`config.mk`:
```
export PLATFORM = ihp-sg13g2
export DESIGN_NAME = evolve_scheduler
export DESIGN_NICKNAME = d
export VERILOG_FILES = /design/src/rtl/evolve_scheduler_pkg.sv /design/src/rtl/wrap_offset.sv /design/src/rtl/evolve_scheduler.sv
export SDC_FILE = /design/constraint.sdc
export NUM_CORES = 1
export LEC_CHECK = 0
export BUFFER_PORTS_ARGS = -buffer_cell sg13g2_buf_2
export CAP_MARGIN = 10
export CORE_MARGIN = 25
export CORE_UTILIZATION = 35
export DETAILED_ROUTE_END_ITERATION = 6
export PLACE_DENSITY = 0.6
export REMOVE_ABC_BUFFERS = 1
export SLEW_MARGIN = 5
export SYNTH_ARGS = -nofsm -noshare
export SYNTH_HDL_FRONTEND = slang
export SYNTH_SLANG_ARGS = --single-unit
```
`constraint.sdc`:
```
create_clock -name clk -period 1.7 [get_ports clk]
set_clock_uncertainty 0.2 [all_clocks]
set_input_delay 0.17 -clock clk [delete_from_list [all_inputs] [get_ports clk]]
set_output_delay 0.17 -clock clk [all_outputs]
set_load 0.005 [all_outputs]
```
`src/rtl/evolve_scheduler_pkg.sv`:
```
// Shared constants, FSM encoding and neighbour-offset tables for the Life scheduler.
// Contents: ADDR_WIDTH, MODE_EDIT, NBR_COUNT, state_t, DIR_* codes, off_x()/off_y().
// No ports; imported by evolve_scheduler and wrap_offset.
package evolve_scheduler_pkg;

  localparam int ADDR_WIDTH = 8;
  localparam logic MODE_EDIT = 1'b1;
  localparam int NBR_COUNT = 9;

  typedef enum logic [2:0] {
    ST_IDLE      = 3'd0,
    ST_RD        = 3'd1,
    ST_EVAL      = 3'd2,
    ST_WAIT_SWAP = 3'd3,
    ST_ED_RD     = 3'd4,
    ST_ED_WAIT   = 3'd5,
    ST_ED_WR     = 3'd6
  } state_t;

  // Two's-complement style step direction fed to wrap_offset.
  localparam logic [1:0] DIR_ZERO = 2'b00;
  localparam logic [1:0] DIR_POS  = 2'b01;
  localparam logic [1:0] DIR_NEG  = 2'b11;

  // Read order: centre first, then the 8 neighbours row by row from the top-left.
  function automatic logic [1:0] off_x(input logic [3:0] k);
    case (k)
      4'd1, 4'd4, 4'd6: off_x = DIR_NEG;
      4'd3, 4'd5, 4'd8: off_x = DIR_POS;
      default:          off_x = DIR_ZERO;
    endcase
  endfunction

  function automatic logic [1:0] off_y(input logic [3:0] k);
    case (k)
      4'd1, 4'd2, 4'd3: off_y = DIR_NEG;
      4'd6, 4'd7, 4'd8: off_y = DIR_POS;
      default:          off_y = DIR_ZERO;
    endcase
  endfunction

endpackage

```
`src/rtl/wrap_offset.sv`:
```
// Toroidal coordinate stepper: coord + dir wrapped into [0, LIMIT-1], no divider.
// Ports: coord (in), dir (in, DIR_NEG/DIR_ZERO/DIR_POS), result (out, combinational).
// Purely combinational, zero latency.
module wrap_offset
  import evolve_scheduler_pkg::*;
#(
  parameter int LIMIT = 8
) (
  input  logic [ADDR_WIDTH-1:0] coord,
  input  logic [1:0]            dir,
  output logic [ADDR_WIDTH-1:0] result
);

  localparam logic [ADDR_WIDTH-1:0] LAST = ADDR_WIDTH'(LIMIT - 1);
  localparam logic [ADDR_WIDTH-1:0] ONE  = ADDR_WIDTH'(1);

  always_comb begin
    result = coord;
    case (dir)
      DIR_NEG: result = (coord == '0)   ? LAST : coord - ONE;
      DIR_POS: result = (coord == LAST) ? '0   : coord + ONE;
      default: result = coord;
    endcase
  end

endmodule

```
`src/rtl/evolve_scheduler.sv`:
```
// Life generation sequencer over a ping-pong 1-bit cell memory, plus edit-mode cursor toggle.
// Ports: clk/rst, mode/step_tick/frame_start/edit_toggle/cur_x/cur_y controls, mem_rd_* / mem_wr_*
// to the external cell memory, disp_bank, busy, overrun, generation status. 10 cycles per cell.
module evolve_scheduler
  import evolve_scheduler_pkg::*;
#(
  parameter int MAP_WIDTH  = 8,
  parameter int MAP_HEIGHT = 8,
  parameter int GEN_W      = 16
) (
  input  logic                  clk,
  input  logic                  rst,
  input  logic                  mode,
  input  logic                  step_tick,
  input  logic                  frame_start,
  input  logic                  edit_toggle,
  input  logic [ADDR_WIDTH-1:0] cur_x,
  input  logic [ADDR_WIDTH-1:0] cur_y,
  output logic [ADDR_WIDTH-1:0] mem_rd_x,
  output logic [ADDR_WIDTH-1:0] mem_rd_y,
  output logic                  mem_rd_bank,
  input  logic                  mem_rd_data,
  output logic                  mem_wr_en,
  output logic [ADDR_WIDTH-1:0] mem_wr_x,
  output logic [ADDR_WIDTH-1:0] mem_wr_y,
  output logic                  mem_wr_bank,
  output logic                  mem_wr_data,
  output logic                  disp_bank,
  output logic                  busy,
  output logic                  overrun,
  output logic [GEN_W-1:0]      generation
);

  localparam logic [ADDR_WIDTH-1:0] X_LAST = ADDR_WIDTH'(MAP_WIDTH - 1);
  localparam logic [ADDR_WIDTH-1:0] Y_LAST = ADDR_WIDTH'(MAP_HEIGHT - 1);
  localparam logic [ADDR_WIDTH-1:0] ONE    = ADDR_WIDTH'(1);
  localparam logic [3:0]            K_LAST = 4'(NBR_COUNT - 1);

  state_t                  state, state_nxt;
  logic [ADDR_WIDTH-1:0]   x, y, ed_x, ed_y;
  logic [ADDR_WIDTH-1:0]   nb_x, nb_y;
  logic [3:0]              k, n, n_total;
  logic                    centre, ed_data, next_cell, last_cell, edit_mode;

  assign edit_mode = (mode == MODE_EDIT);
  // The k=8 datum lands in EVAL itself, so it is folded in combinationally.
  assign n_total   = n + {3'b000, mem_rd_data};
  assign next_cell = (n_total == 4'd3) | (centre & (n_total == 4'd2));
  assign last_cell = (x == X_LAST) && (y == Y_LAST);

  wrap_offset #(.LIMIT(MAP_WIDTH))  u_wrap_x (.coord(x), .dir(off_x(k)), .result(nb_x));
  wrap_offset #(.LIMIT(MAP_HEIGHT)) u_wrap_y (.coord(y), .dir(off_y(k)), .result(nb_y));

  always_ff @(posedge clk) begin
    if (!rst) state <= ST_IDLE;
    else      state <= state_nxt;
  end

  always_comb begin
    state_nxt = state;
    case (state)
      ST_IDLE: begin
        if (!edit_mode && step_tick)      state_nxt = ST_RD;
        else if (edit_mode && edit_toggle) state_nxt = ST_ED_RD;
      end
      ST_RD: begin
        if (edit_mode)        state_nxt = ST_IDLE;
        else if (k == K_LAST) state_nxt = ST_EVAL;
      end
      ST_EVAL: begin
        if (edit_mode)      state_nxt = ST_IDLE;
        else if (last_cell) state_nxt = ST_WAIT_SWAP;
        else                state_nxt = ST_RD;
      end
      ST_WAIT_SWAP: begin
        if (edit_mode || frame_start) state_nxt = ST_IDLE;
      end
      ST_ED_RD:   state_nxt = ST_ED_WAIT;
      ST_ED_WAIT: state_nxt = ST_ED_WR;
      ST_ED_WR:   state_nxt = ST_IDLE;
      default:    state_nxt = ST_IDLE;
    endcase
  end

  always_comb begin
    busy        = (state != ST_IDLE);
    mem_rd_bank = disp_bank;
    mem_rd_x    = '0;
    mem_rd_y    = '0;
    mem_wr_en   = 1'b0;
    mem_wr_x    = '0;
    mem_wr_y    = '0;
    mem_wr_bank = 1'b0;
    mem_wr_data = 1'b0;
    case (state)
      ST_RD: begin
        mem_rd_x = nb_x;
        mem_rd_y = nb_y;
      end
      ST_ED_RD: begin
        mem_rd_x = cur_x;
        mem_rd_y = cur_y;
      end
      ST_EVAL: begin
        mem_wr_en   = 1'b1;
        mem_wr_x    = x;
        mem_wr_y    = y;
        mem_wr_bank = ~disp_bank;
        mem_wr_data = next_cell;
      end
      ST_ED_WR: begin
        mem_wr_en   = 1'b1;
        mem_wr_x    = ed_x;
        mem_wr_y    = ed_y;
        mem_wr_bank = disp_bank;
        mem_wr_data = ~ed_data;
      end
      default: ;
    endcase
  end

  always_ff @(posedge clk) begin
    if (!rst) begin
      x          <= '0;
      y          <= '0;
      k          <= '0;
      n          <= '0;
      centre     <= 1'b0;
      ed_x       <= '0;
      ed_y       <= '0;
      ed_data    <= 1'b0;
      disp_bank  <= 1'b0;
      generation <= '0;
      overrun    <= 1'b0;
    end else begin
      if (step_tick && (state != ST_IDLE)) overrun <= 1'b1;
      case (state)
        ST_IDLE: begin
          if (!edit_mode && step_tick) begin
            x <= '0;
            y <= '0;
            k <= '0;
          end
        end
        ST_RD: begin
          k <= k + 4'd1;
          // Datum for read k arrives while k+1 is being issued.
          if (k == 4'd0)      n <= '0;
          else if (k == 4'd1) centre <= mem_rd_data;
          else                n <= n + {3'b000, mem_rd_data};
        end
        ST_EVAL: begin
          k <= '0;
          if (x == X_LAST) begin
            x <= '0;
            y <= (y == Y_LAST) ? '0 : y + ONE;
          end else begin
            x <= x + ONE;
          end
        end
        ST_WAIT_SWAP: begin
          if (!edit_mode && frame_start) begin
            disp_bank  <= ~disp_bank;
            generation <= generation + GEN_W'(1);
          end
        end
        ST_ED_RD: begin
          ed_x <= cur_x;
          ed_y <= cur_y;
        end
        ST_ED_WAIT: ed_data <= mem_rd_data;
        default: ;
      endcase
    end
  end

endmodule

```
==> results of run 1 <==
==> state kept, by name, indices dropped and copies added, names as in the netlist, 3 cells and up <==
signal      count
ed_x            8
ed_y            8
generation     16
k               4
n               4
state           3
x               8
y               8
==> layer usage <==
metal	track usage [%]	wire length [um]	up-vias
Metal1	-	-	2483
Metal2	16.2	10400	2188
Metal5	0	0	-
Metal3	9.88	8560	148
Metal4	0.222	967	0
==> power breakdown <==
| part | switching [mW] | internal [mW] |
|---|---|---|
| logic | 0.948 | 0.624 |
| clock network | 0.550 | 1.41 |
| registers | 0.0905 | 2.22 |
==> timing repair <==
action / in CTS / in global routing
cloned: 0 / 0
pin swaps: 21 / 25
hold buffers: 18 / 0
setup buffers: 16 / 10
setup endpoints to repair: 32 / 32
gates resized for setup: 40 / 24
endpoints found under the hold margin: 20 / 0
==> cell usage in the layout (no fill, tap or decap), types with 14 or more instances in the layout <==
cell,instances
dlygate4sd3_1,18
tiehi,63
a21oi_1,65
nor2_1,55
o21ai_1,44
dfrbpq_1,53
nand2_1,87
nand3_1,19
buf_16,16
buf_2,93
nand4_1,14
buf_1,66
xnor2_1,23
nor3_1,23
inv_1,26
==> metrics by stage <==
stage | TNS [ns] | power, mW | hold WS, ns | utilization (%) | cell area, um2
floorplan | -0.908 | 3.06 | 0.0565 | - | 8070
global route | -2.37 | 6.12 | 0.0279 | 47.0 | 10800
finish | -0.930 | 5.84 | 0.0190 | 47.0 | 10800
detailed placement | 0 | 3.71 | 0.0779 | 40.4 | 9290
CTS | -0.557 | 5.82 | 0.00825 | 46.2 | 10600
global placement | 0 | 3.69 | 0.0703 | 40.4 | 9290
==> worst paths after layout <==
check,start,to
setup / recovery,k[2],mem_rd_x[3]
hold / removal,frame_start,disp_bank
setup reg to reg,x[5],state[1]
hold reg to reg,overrun,overrun
==> critical path, stage by stage (launching register included) <==
cell and delay, ns:
dfrbpq_2 0.19, buf_8 0.08, xor2_1 0.10, a22oi_1 0.20
buf_2 0.15, buf_1 0.08, nor2b_2 0.03, or4_1 0.18
nand3_1 0.05, buf_2 0.08
==> cell families after synthesis <==
| logic type | after synthesis | share of synthesized area [%] |
|---|---|---|
| simple gates | 289 | 31.6 |
| compound gates | 134 | 15.8 |
| buf+inv | 85 | 8.62 |
| flops | 63 | 37.8 |
| xor+xnor | 27 | 4.80 |
| mux | 6 | 1.33 |
| other cells | 1 | 0.0889 |
==> area by class of cell <==
| type | instances | area share, % |
|---|---|---|
| multi-input combinational | 456 | 41.3 |
| sequential | 63 | 28.7 |
| timing repair buffer | 191 | 17.3 |
| clock buffer | 17 | 6.92 |
| tie | 63 | 4.22 |
| inverter | 28 | 1.49 |
| clock inverter | 1 | 0.0503 |
==> results.md, run 1 <==
- Outcome: finished with violations
- Failing checks: max-fanout violations, negative setup slack
- Worst-Skew Late Latency: around 0.29 ns
- Clock buffer depth: 2
- Vias in the first global route: roughly 4.8k
- Hold Crit Class: in -> reg
- Total GRT Usage: under 10%
- Total Die Area: about 41000 um2
- Headroom to the max-slew limit: between 80% and 90%
- PortBufs: 77
- Mapped Avg Cell Area: 13.5 um2
- Main area contributors after synthesis: dfrbpq_1, nand2_1, a21oi_1, nor2_1, o21ai_1
- Crit path launch type: flop
- Area share of the largest cell type after synthesis: between 30% and 40%
- Chip height: roughly 200 um
- Starting Density: 35.5%
- Yosys warns: 1
- FF+latch count, synth: 63
- Yosys top cell by area: dfrbpq_1
- Max-fanout violation count: 1
- H-Tree Depth: 4
- DR iter-0 viols: 338
- Maximum VDD drop: 0.0354 V
- Number of fillers in the final layout: ~1.4k
- Congestion Overflow GR: 0
- Leak: 819 nW
- Non-filler instance count after layout: approximately 820
- Period utilization: 107%
- Worst hold path cell count: 5
- Setup crit end kind: output pin
- Critical-path maximum fanout: 4
- Sink Count: 63
- Max-cap violations: 0
- CTS buffer count: 17
- DP Wirelength: between 15000 and 20000 um
- First-pass GRT wire length: a little over 30000 um
- Total number of vias: between 4k and 5k
- Final worst slack: -0.112 ns
- RSZ-0062 raised after global routing: true
- Fraction of layout cells with a size suffix above 1: 20.8%
- Synth unique cells: 37
- R2R depth: 5
- Final hold violations: 0
- CTS tree: built
- Final GP Congestion: approximately 0.53
- TAP cells: 0
- # DRC: 0
- Cell Area, Synth: about 8000 um2
- Area occupied by multi-input gates: 4470 um2
- Top-count cell post-synth: nand2_1
- Vias per Instance: 5.88
- Num rows: 40
- Post-Route WL: 19900 um
- Pwr Density: about 540 nW/um2
- IO Count: 78
- Ys flop type: dfrbpq_1
- Clock root cell: buf_8
- Chip width: about 200 um
- Synth Instances: about 610
- Post-synth top cells: nand2_1, a21oi_1, dfrbpq_1
- Reg-to-reg setup timing slack: about 0.18 ns
- Clk slew on worst S/H paths: 0.03 ns
- Core box area: around 23000 um2
- FF+latch area: between 3000 and 4000 um2
- Worst path arrival time: about 1.4 ns
- Critical Path RT: 1.33 ns
- NumNets Final: 843
- FMAX: roughly 0.55 GHz
- Worst Tran Pin Value: 0.366 ns
- DRT Pass-1 Iters: 4
- Dpl cells: 757
- Pin count of the biggest net entering global routing: 17
- Synth-to-layout area growth: 32.5%
- Final setup fails: 13
- Max-slew violation count: 0
- Shortest period the worst path allows: about 1.8 ns
- Placement Setup Slack: ~0.094 ns
- Crit Path Class: reg -> out
- Seq/Total Area, Yosys: about 38%
- Initial antenna violation count: 0
- Detail Route Antenna Nets: 0
- Antenna Cells: 0
- WL/cell: 24.3 um
(Power assumes the default switching activity.)
==> run 2: changes to the inputs <==
--- a/config.mk
+++ b/config.mk
@@ -12,6 +12,7 @@
 export DETAILED_ROUTE_END_ITERATION = 6
 export PLACE_DENSITY = 0.6
 export REMOVE_ABC_BUFFERS = 1
+export SKIP_CTS_REPAIR_TIMING = 1
 export SLEW_MARGIN = 5
 export SYNTH_ARGS = -nofsm -noshare
 export SYNTH_HDL_FRONTEND = slang
==> run 2 against run 1 <==
Against the previous run: clock power is essentially flat; global-route usage fell by 0.21 points; wire length down 0.70%; largest cell class unchanged; critical path type unchanged; sequential cell count is the same; the flow still finishes with violations (max-fanout violations, negative setup slack); hold slack gained 0.0066 ns; register-to-register slack hardly changed.
==> results.md, run 2 (synthesized netlist as in run 1, its figures left out) <==
- Outcome: finished with violations
- Failing checks: max-fanout violations, negative setup slack
- Core box area: roughly 23000 um2
- Chip height: 203 um
- Maximum VDD drop: 0.0372 V
- Total power: ~5.8 mW
- Total Die Area: 41100 um2
- Final worst slack: -0.193 ns
- Crit path from: k[2]
- DRT Pass-1 Iters: 4
- Clock root cell: buf_8
- PortBufs: between 70 and 80
- Clock buffer depth: 2
- Shortest period the worst path allows: ~1.9 ns
- TAP cells: 0
- Critical Path RT: 1.33 ns
- Vias in the first global route: between 4k and 5k
- RSZ-0062 raised after global routing: true
- Crit path launch type: flop
- NumNets Final: about 840
- Worst Tran Pin Value: ~0.35 ns
- Sink Count: 63
- IO Count: 78
- Post-Route WL: roughly 20000 um
- Starting Density: around 35%
- Most flops, register: generation
- Number of fillers in the final layout: between 1k and 1.5k
- Max reg flops: 16
- WL/cell: roughly 24 um
- Max-slew violation count: 0
- Vias per Instance: approximately 5.9
- First-pass GRT wire length: 29900 um
- # DRC: 0
- Critical-path maximum fanout: 8
- Total GRT Usage: 6.18%
- Non-filler instance count after layout: 813
- Crit Path Class: reg -> out
- Worst-Skew Late Latency: around 0.29 ns
- H-Tree Depth: 4
- Period utilization: 111%
- Pin count of the biggest net entering global routing: 17
- Total number of vias: roughly 4.8k
- Dpl cells: approximately 760
- DP Wirelength: roughly 15000 um
- Final setup fails: 12
- CTS tree: built
- Congestion Overflow GR: 0
- Clk slew on worst S/H paths: 0.03 ns
- Max-fanout violation count: 1
- Placement Setup Slack: 0.0936 ns
- Leak: around 800 nW
- Initial antenna violation count: 0
- Chip width: between 200 and 250 um
- Synth-to-layout area growth: 30.7%
- Worst path arrival time: between 1.5 and 2 ns
- Fraction of layout cells with a size suffix above 1: approximately a fifth
- Max-cap violations: 0
- Detail Route Antenna Nets: 0
- Most frequent cells in the layout: buf_2, nand2_1, a21oi_1, buf_1, tiehi
- Hold_sp: frame_start
- Hold Crit Class: in -> reg
- Final hold violations: 0
- Commonest non-fill, non-tap cell in the layout: buf_2
- Headroom to the max-slew limit: 86.0%
- Antenna Cells: 0
- CTS buffer count: 17
- FMAX: about 0.53 GHz
- Worst R2R Start: x[5]
- Setup crit end kind: output pin
- DR iter-0 viols: 300
- Pwr Density: 546 nW/um2
- Num rows: 40
- Final GP Congestion: about 0.53
-- run 2: cell type report --
class                      instances  area (um2)  share of cell area (%)
multi-input combinational        456        4430                    41.5
clock buffer                      17         749                    7.02
timing repair buffer             185        1760                    16.5
inverter                          28         160                    1.50
clock inverter                     1        5.44                  0.0510
tie                               63         457                    4.28
sequential                        63        3100                    29.1
-- run 2: routing by layer --
layer	track usage (%)	vias to the layer above	wire, um
Metal1	-	2470	-
Metal2	15.5	2216	10400
Metal3	9.70	134	8570
Metal4	0.116	0	766
Metal5	0	-	0
-- run 2: per-stage QoR --
| stage | area [um2] | utilization [%] | setup TNS [ns] | hold slack, ns |
|---|---|---|---|---|
| 3_3_place_gp | 9290 | 40.4 | 0 | 0.0703 |
| 3_5_place_dp | 9290 | 40.4 | 0 | 0.0779 |
| 2_1_floorplan | 8070 | - | -0.908 | 0.0565 |
| 5_1_grt | 10700 | 46.4 | -2.44 | 0.0279 |
| 6_report | 10700 | 46.4 | -1.03 | 0.0256 |
| 4_1_cts | 10000 | 43.7 | -3.28 | -0.151 |
-- run 2: final timing paths --
check / end / slack, ns / cells past startpoint
min: disp_bank / 0.03 / 5
max reg2reg: state[1] / 0.18 / 5
min reg2reg: overrun / 0.10 / 2
max: mem_rd_y[5] / -0.19 / 6
-- run 2: power by group --
part           total [mW]  switching (mW)  internal (mW)
Sequential           2.31          0.0908           2.22
Combinational        1.56           0.940          0.621
Clock                1.96           0.554           1.41
-- run 2: worst max-delay path, stage by stage (launching register included) --
cell and delay, ns:
dfrbpq_2 0.22, or4_1 0.26, nor4_2 0.22, nor2b_2 0.17
a221oi_1 0.09, o21ai_1 0.14, buf_2 0.12
==> run 3: changes to the inputs <==
--- a/config.mk
+++ b/config.mk
@@ -9,6 +9,7 @@
 export CAP_MARGIN = 10
 export CORE_MARGIN = 25
 export CORE_UTILIZATION = 35
+export CTS_BUF_LIST = sg13g2_buf_4
 export DETAILED_ROUTE_END_ITERATION = 6
 export PLACE_DENSITY = 0.6
 export REMOVE_ABC_BUFFERS = 1
==> run 3 against run 2 <==
Against the previous run: the flow still finishes with violations (max-fanout violations, negative setup slack); combinational power about the same; clock power decreased by 62%; clock-buffer cell count unchanged; critical path depth unchanged; first-iteration DRC count increased by 4.3%; cell area decreased by 4.4%; critical endpoint unchanged.
==> results.md, run 3 (synthesized netlist as in run 1, its figures left out) <==
- Sink Count: between 60 and 70
- Total number of vias: between 4k and 5k
- Worst Tran Pin Value: around 0.43 ns
- Failing checks: max-fanout violations, negative setup slack
- Int Pwr: 3.20 mW
- First-pass GRT wire length: between 20000 and 30000 um
- Headroom to the max-slew limit: between 80% and 90%
- Non-filler instance count after layout: a little over 800
- DRT Pass-1 Iters: 4
- Dpl cells: roughly 760
- TAP cells: 0
- Detail Route Antenna Nets: 0
- IO Count: 78
- Outcome: finished with violations
- Period utilization: 111%
- Leak: ~840 nW
- R2R depth: 5
- H-Tree Depth: 4
- Total power: around 4.6 mW
- Reg-to-reg setup timing slack: ~0.17 ns
- CTS tree: built
- Crit path launch type: flop
- Num rows: 40
- Core box area: between 20000 and 25000 um2
- Critical-path maximum fanout: 8
- Crit Path Class: reg -> out
- Hold slack: between 0.02 and 0.025 ns
- Clock power frac: approximately 16%
- Sw Share: 30.6%
- Worst path arrival time: 1.52 ns
- Number of fillers in the final layout: between 1k and 1.5k
- Total GRT Usage: a little over 6%
- Pin count of the biggest net entering global routing: 17
- NumNets Final: about 840
- FMAX: about 0.53 GHz
- Worst R2R Start: x[5]
- Final setup fails: 13
- Most frequent cells in the layout: buf_2, nand2_1, buf_1, a21oi_1, tiehi
- WL Metal3: around 8400 um
- Post-Route WL: slightly below 20000 um
- # DRC: 0
- CTS buffer count: 17
- RSZ-0062 raised after global routing: true
- Final hold violations: 0
- Vias in the first global route: approximately 4.6k
- Shortest period the worst path allows: between 1.5 and 2 ns
- Critical Path, Cell by Cell: or4_1, nor4_2, nor2b_2, a221oi_1, o21ai_1, buf_2
- Hold Crit Class: in -> reg
- DP Wirelength: roughly 15000 um
- Max reg flops: 16
- Psw: 1.41 mW
- Congestion Overflow GR: 0
- Final GP Congestion: ~0.53
- Worst hold path cell count: 3
- WL/cell: 24.3 um
- Critical Path RT: around 1.3 ns
- Max-slew violation count: 0
- Synth-to-layout area growth: 24.9%
- Clock root cell: buf_4
- Comb pwr share: between 30% and 40%
- Final worst slack: -0.190 ns
- Setup crit end kind: output pin
- Starting Density: between 30% and 40%
- Chip width: slightly above 200 um
- PortBufs: between 70 and 80
- DR iter-0 viols: 313
- Max incr delay on CP: about 0.26 ns
- Maximum VDD drop: about 0.019 V
- Slowest cell on the critical path: or4_1
- Fraction of layout cells with a size suffix above 1: about a fifth
- Max-fanout violation count: 1
- Clock buffer depth: 2
- Chip height: roughly 200 um
- Hold_sp: mode
- Max-cap violations: 0
- Hold endpoint: state[1]
- Most flops, register: generation
- Initial antenna violation count: 0
- Pwr Density: roughly 450 nW/um2
- Metal2 Wirelength: slightly above 10000 um
- Total Die Area: slightly above 40000 um2
- DR WL Metal4: roughly 950 um
- Seq pwr share: ~50%
- Clk slew on worst S/H paths: ~0.04 ns
- Commonest non-fill, non-tap cell in the layout: buf_2
- Worst reg2reg endpoint: state[1]
- Vias per Instance: ~5.9
- Worst-Skew Late Latency: 0.29 ns
- Antenna Cells: 0
## run 3: critical path, delay by kind of cell (launching register included)
kind / cells / cell delay, ns
AND/OR/NAND/NOR: 3 / 0.65
flip-flops: 1 / 0.23
AO/OA/AOI/OAI: 2 / 0.23
buffers and inverters: 1 / 0.12
## run 3: through the flow
stage / TNS, ns / area (um2) / utilization [%] / worst slack, ns
after floorplan: -0.908 / 8070 / - / -0.146
after global placement: 0 / 9290 / 40.4 / 0.143
after detailed placement: 0 / 9290 / 40.4 / 0.0936
after CTS: -3.25 / 9540 / 41.5 / -0.230
after global routing: -2.79 / 10200 / 44.3 / -0.291
final: -1.12 / 10200 / 44.3 / -0.190
## run 3: worst max path at each step
stage | start | to | slack (ns) | cells after the start
floorplan | state[2] | n[3] | -0.15 | 5
global placement | k[2] | mem_rd_x[6] | 0.14 | 7
detailed placement | k[2] | mem_rd_y[5] | 0.09 | 7
CTS | k[2] | mem_rd_x[6] | -0.23 | 7
global route | k[2] | mem_rd_y[5] | -0.29 | 6
finish | k[2] | mem_rd_y[5] | -0.19 | 6
## run 3: routing by layer
layer,vias up,GRT usage (%),part of all wire (%)
Metal3,135,9.69,43
Metal4,5,0.116,4.8
Metal1,2477,-,-
Metal5,-,0,0.15
Metal2,2206,15.7,52
## run 3: area by class of cell
class | instances | area (um2) | area share (%)
Sequential cell | 63 | 3110 | 30.5
Multi-Input combinational cell | 456 | 4430 | 43.4
Timing Repair Buffer | 187 | 1790 | 17.6
Tie cell | 63 | 457 | 4.48
Clock buffer | 17 | 247 | 2.42
Inverter | 28 | 160 | 1.57
Clock inverter | 1 | 5.44 | 0.0534
## run 3: power by group through the flow
| stage | logic [mW] | registers, mW | clock network (mW) |
|---|---|---|---|
| final | 1.57 | 2.29 | 0.744 |
| after global routing | 1.74 | 2.31 | 0.834 |
| after CTS | 1.41 | 2.28 | 0.769 |
| after detailed placement | 1.41 | 2.31 | 0 |
| after global placement | 1.39 | 2.30 | 0 |
| after floorplan | 0.724 | 2.34 | 0 |
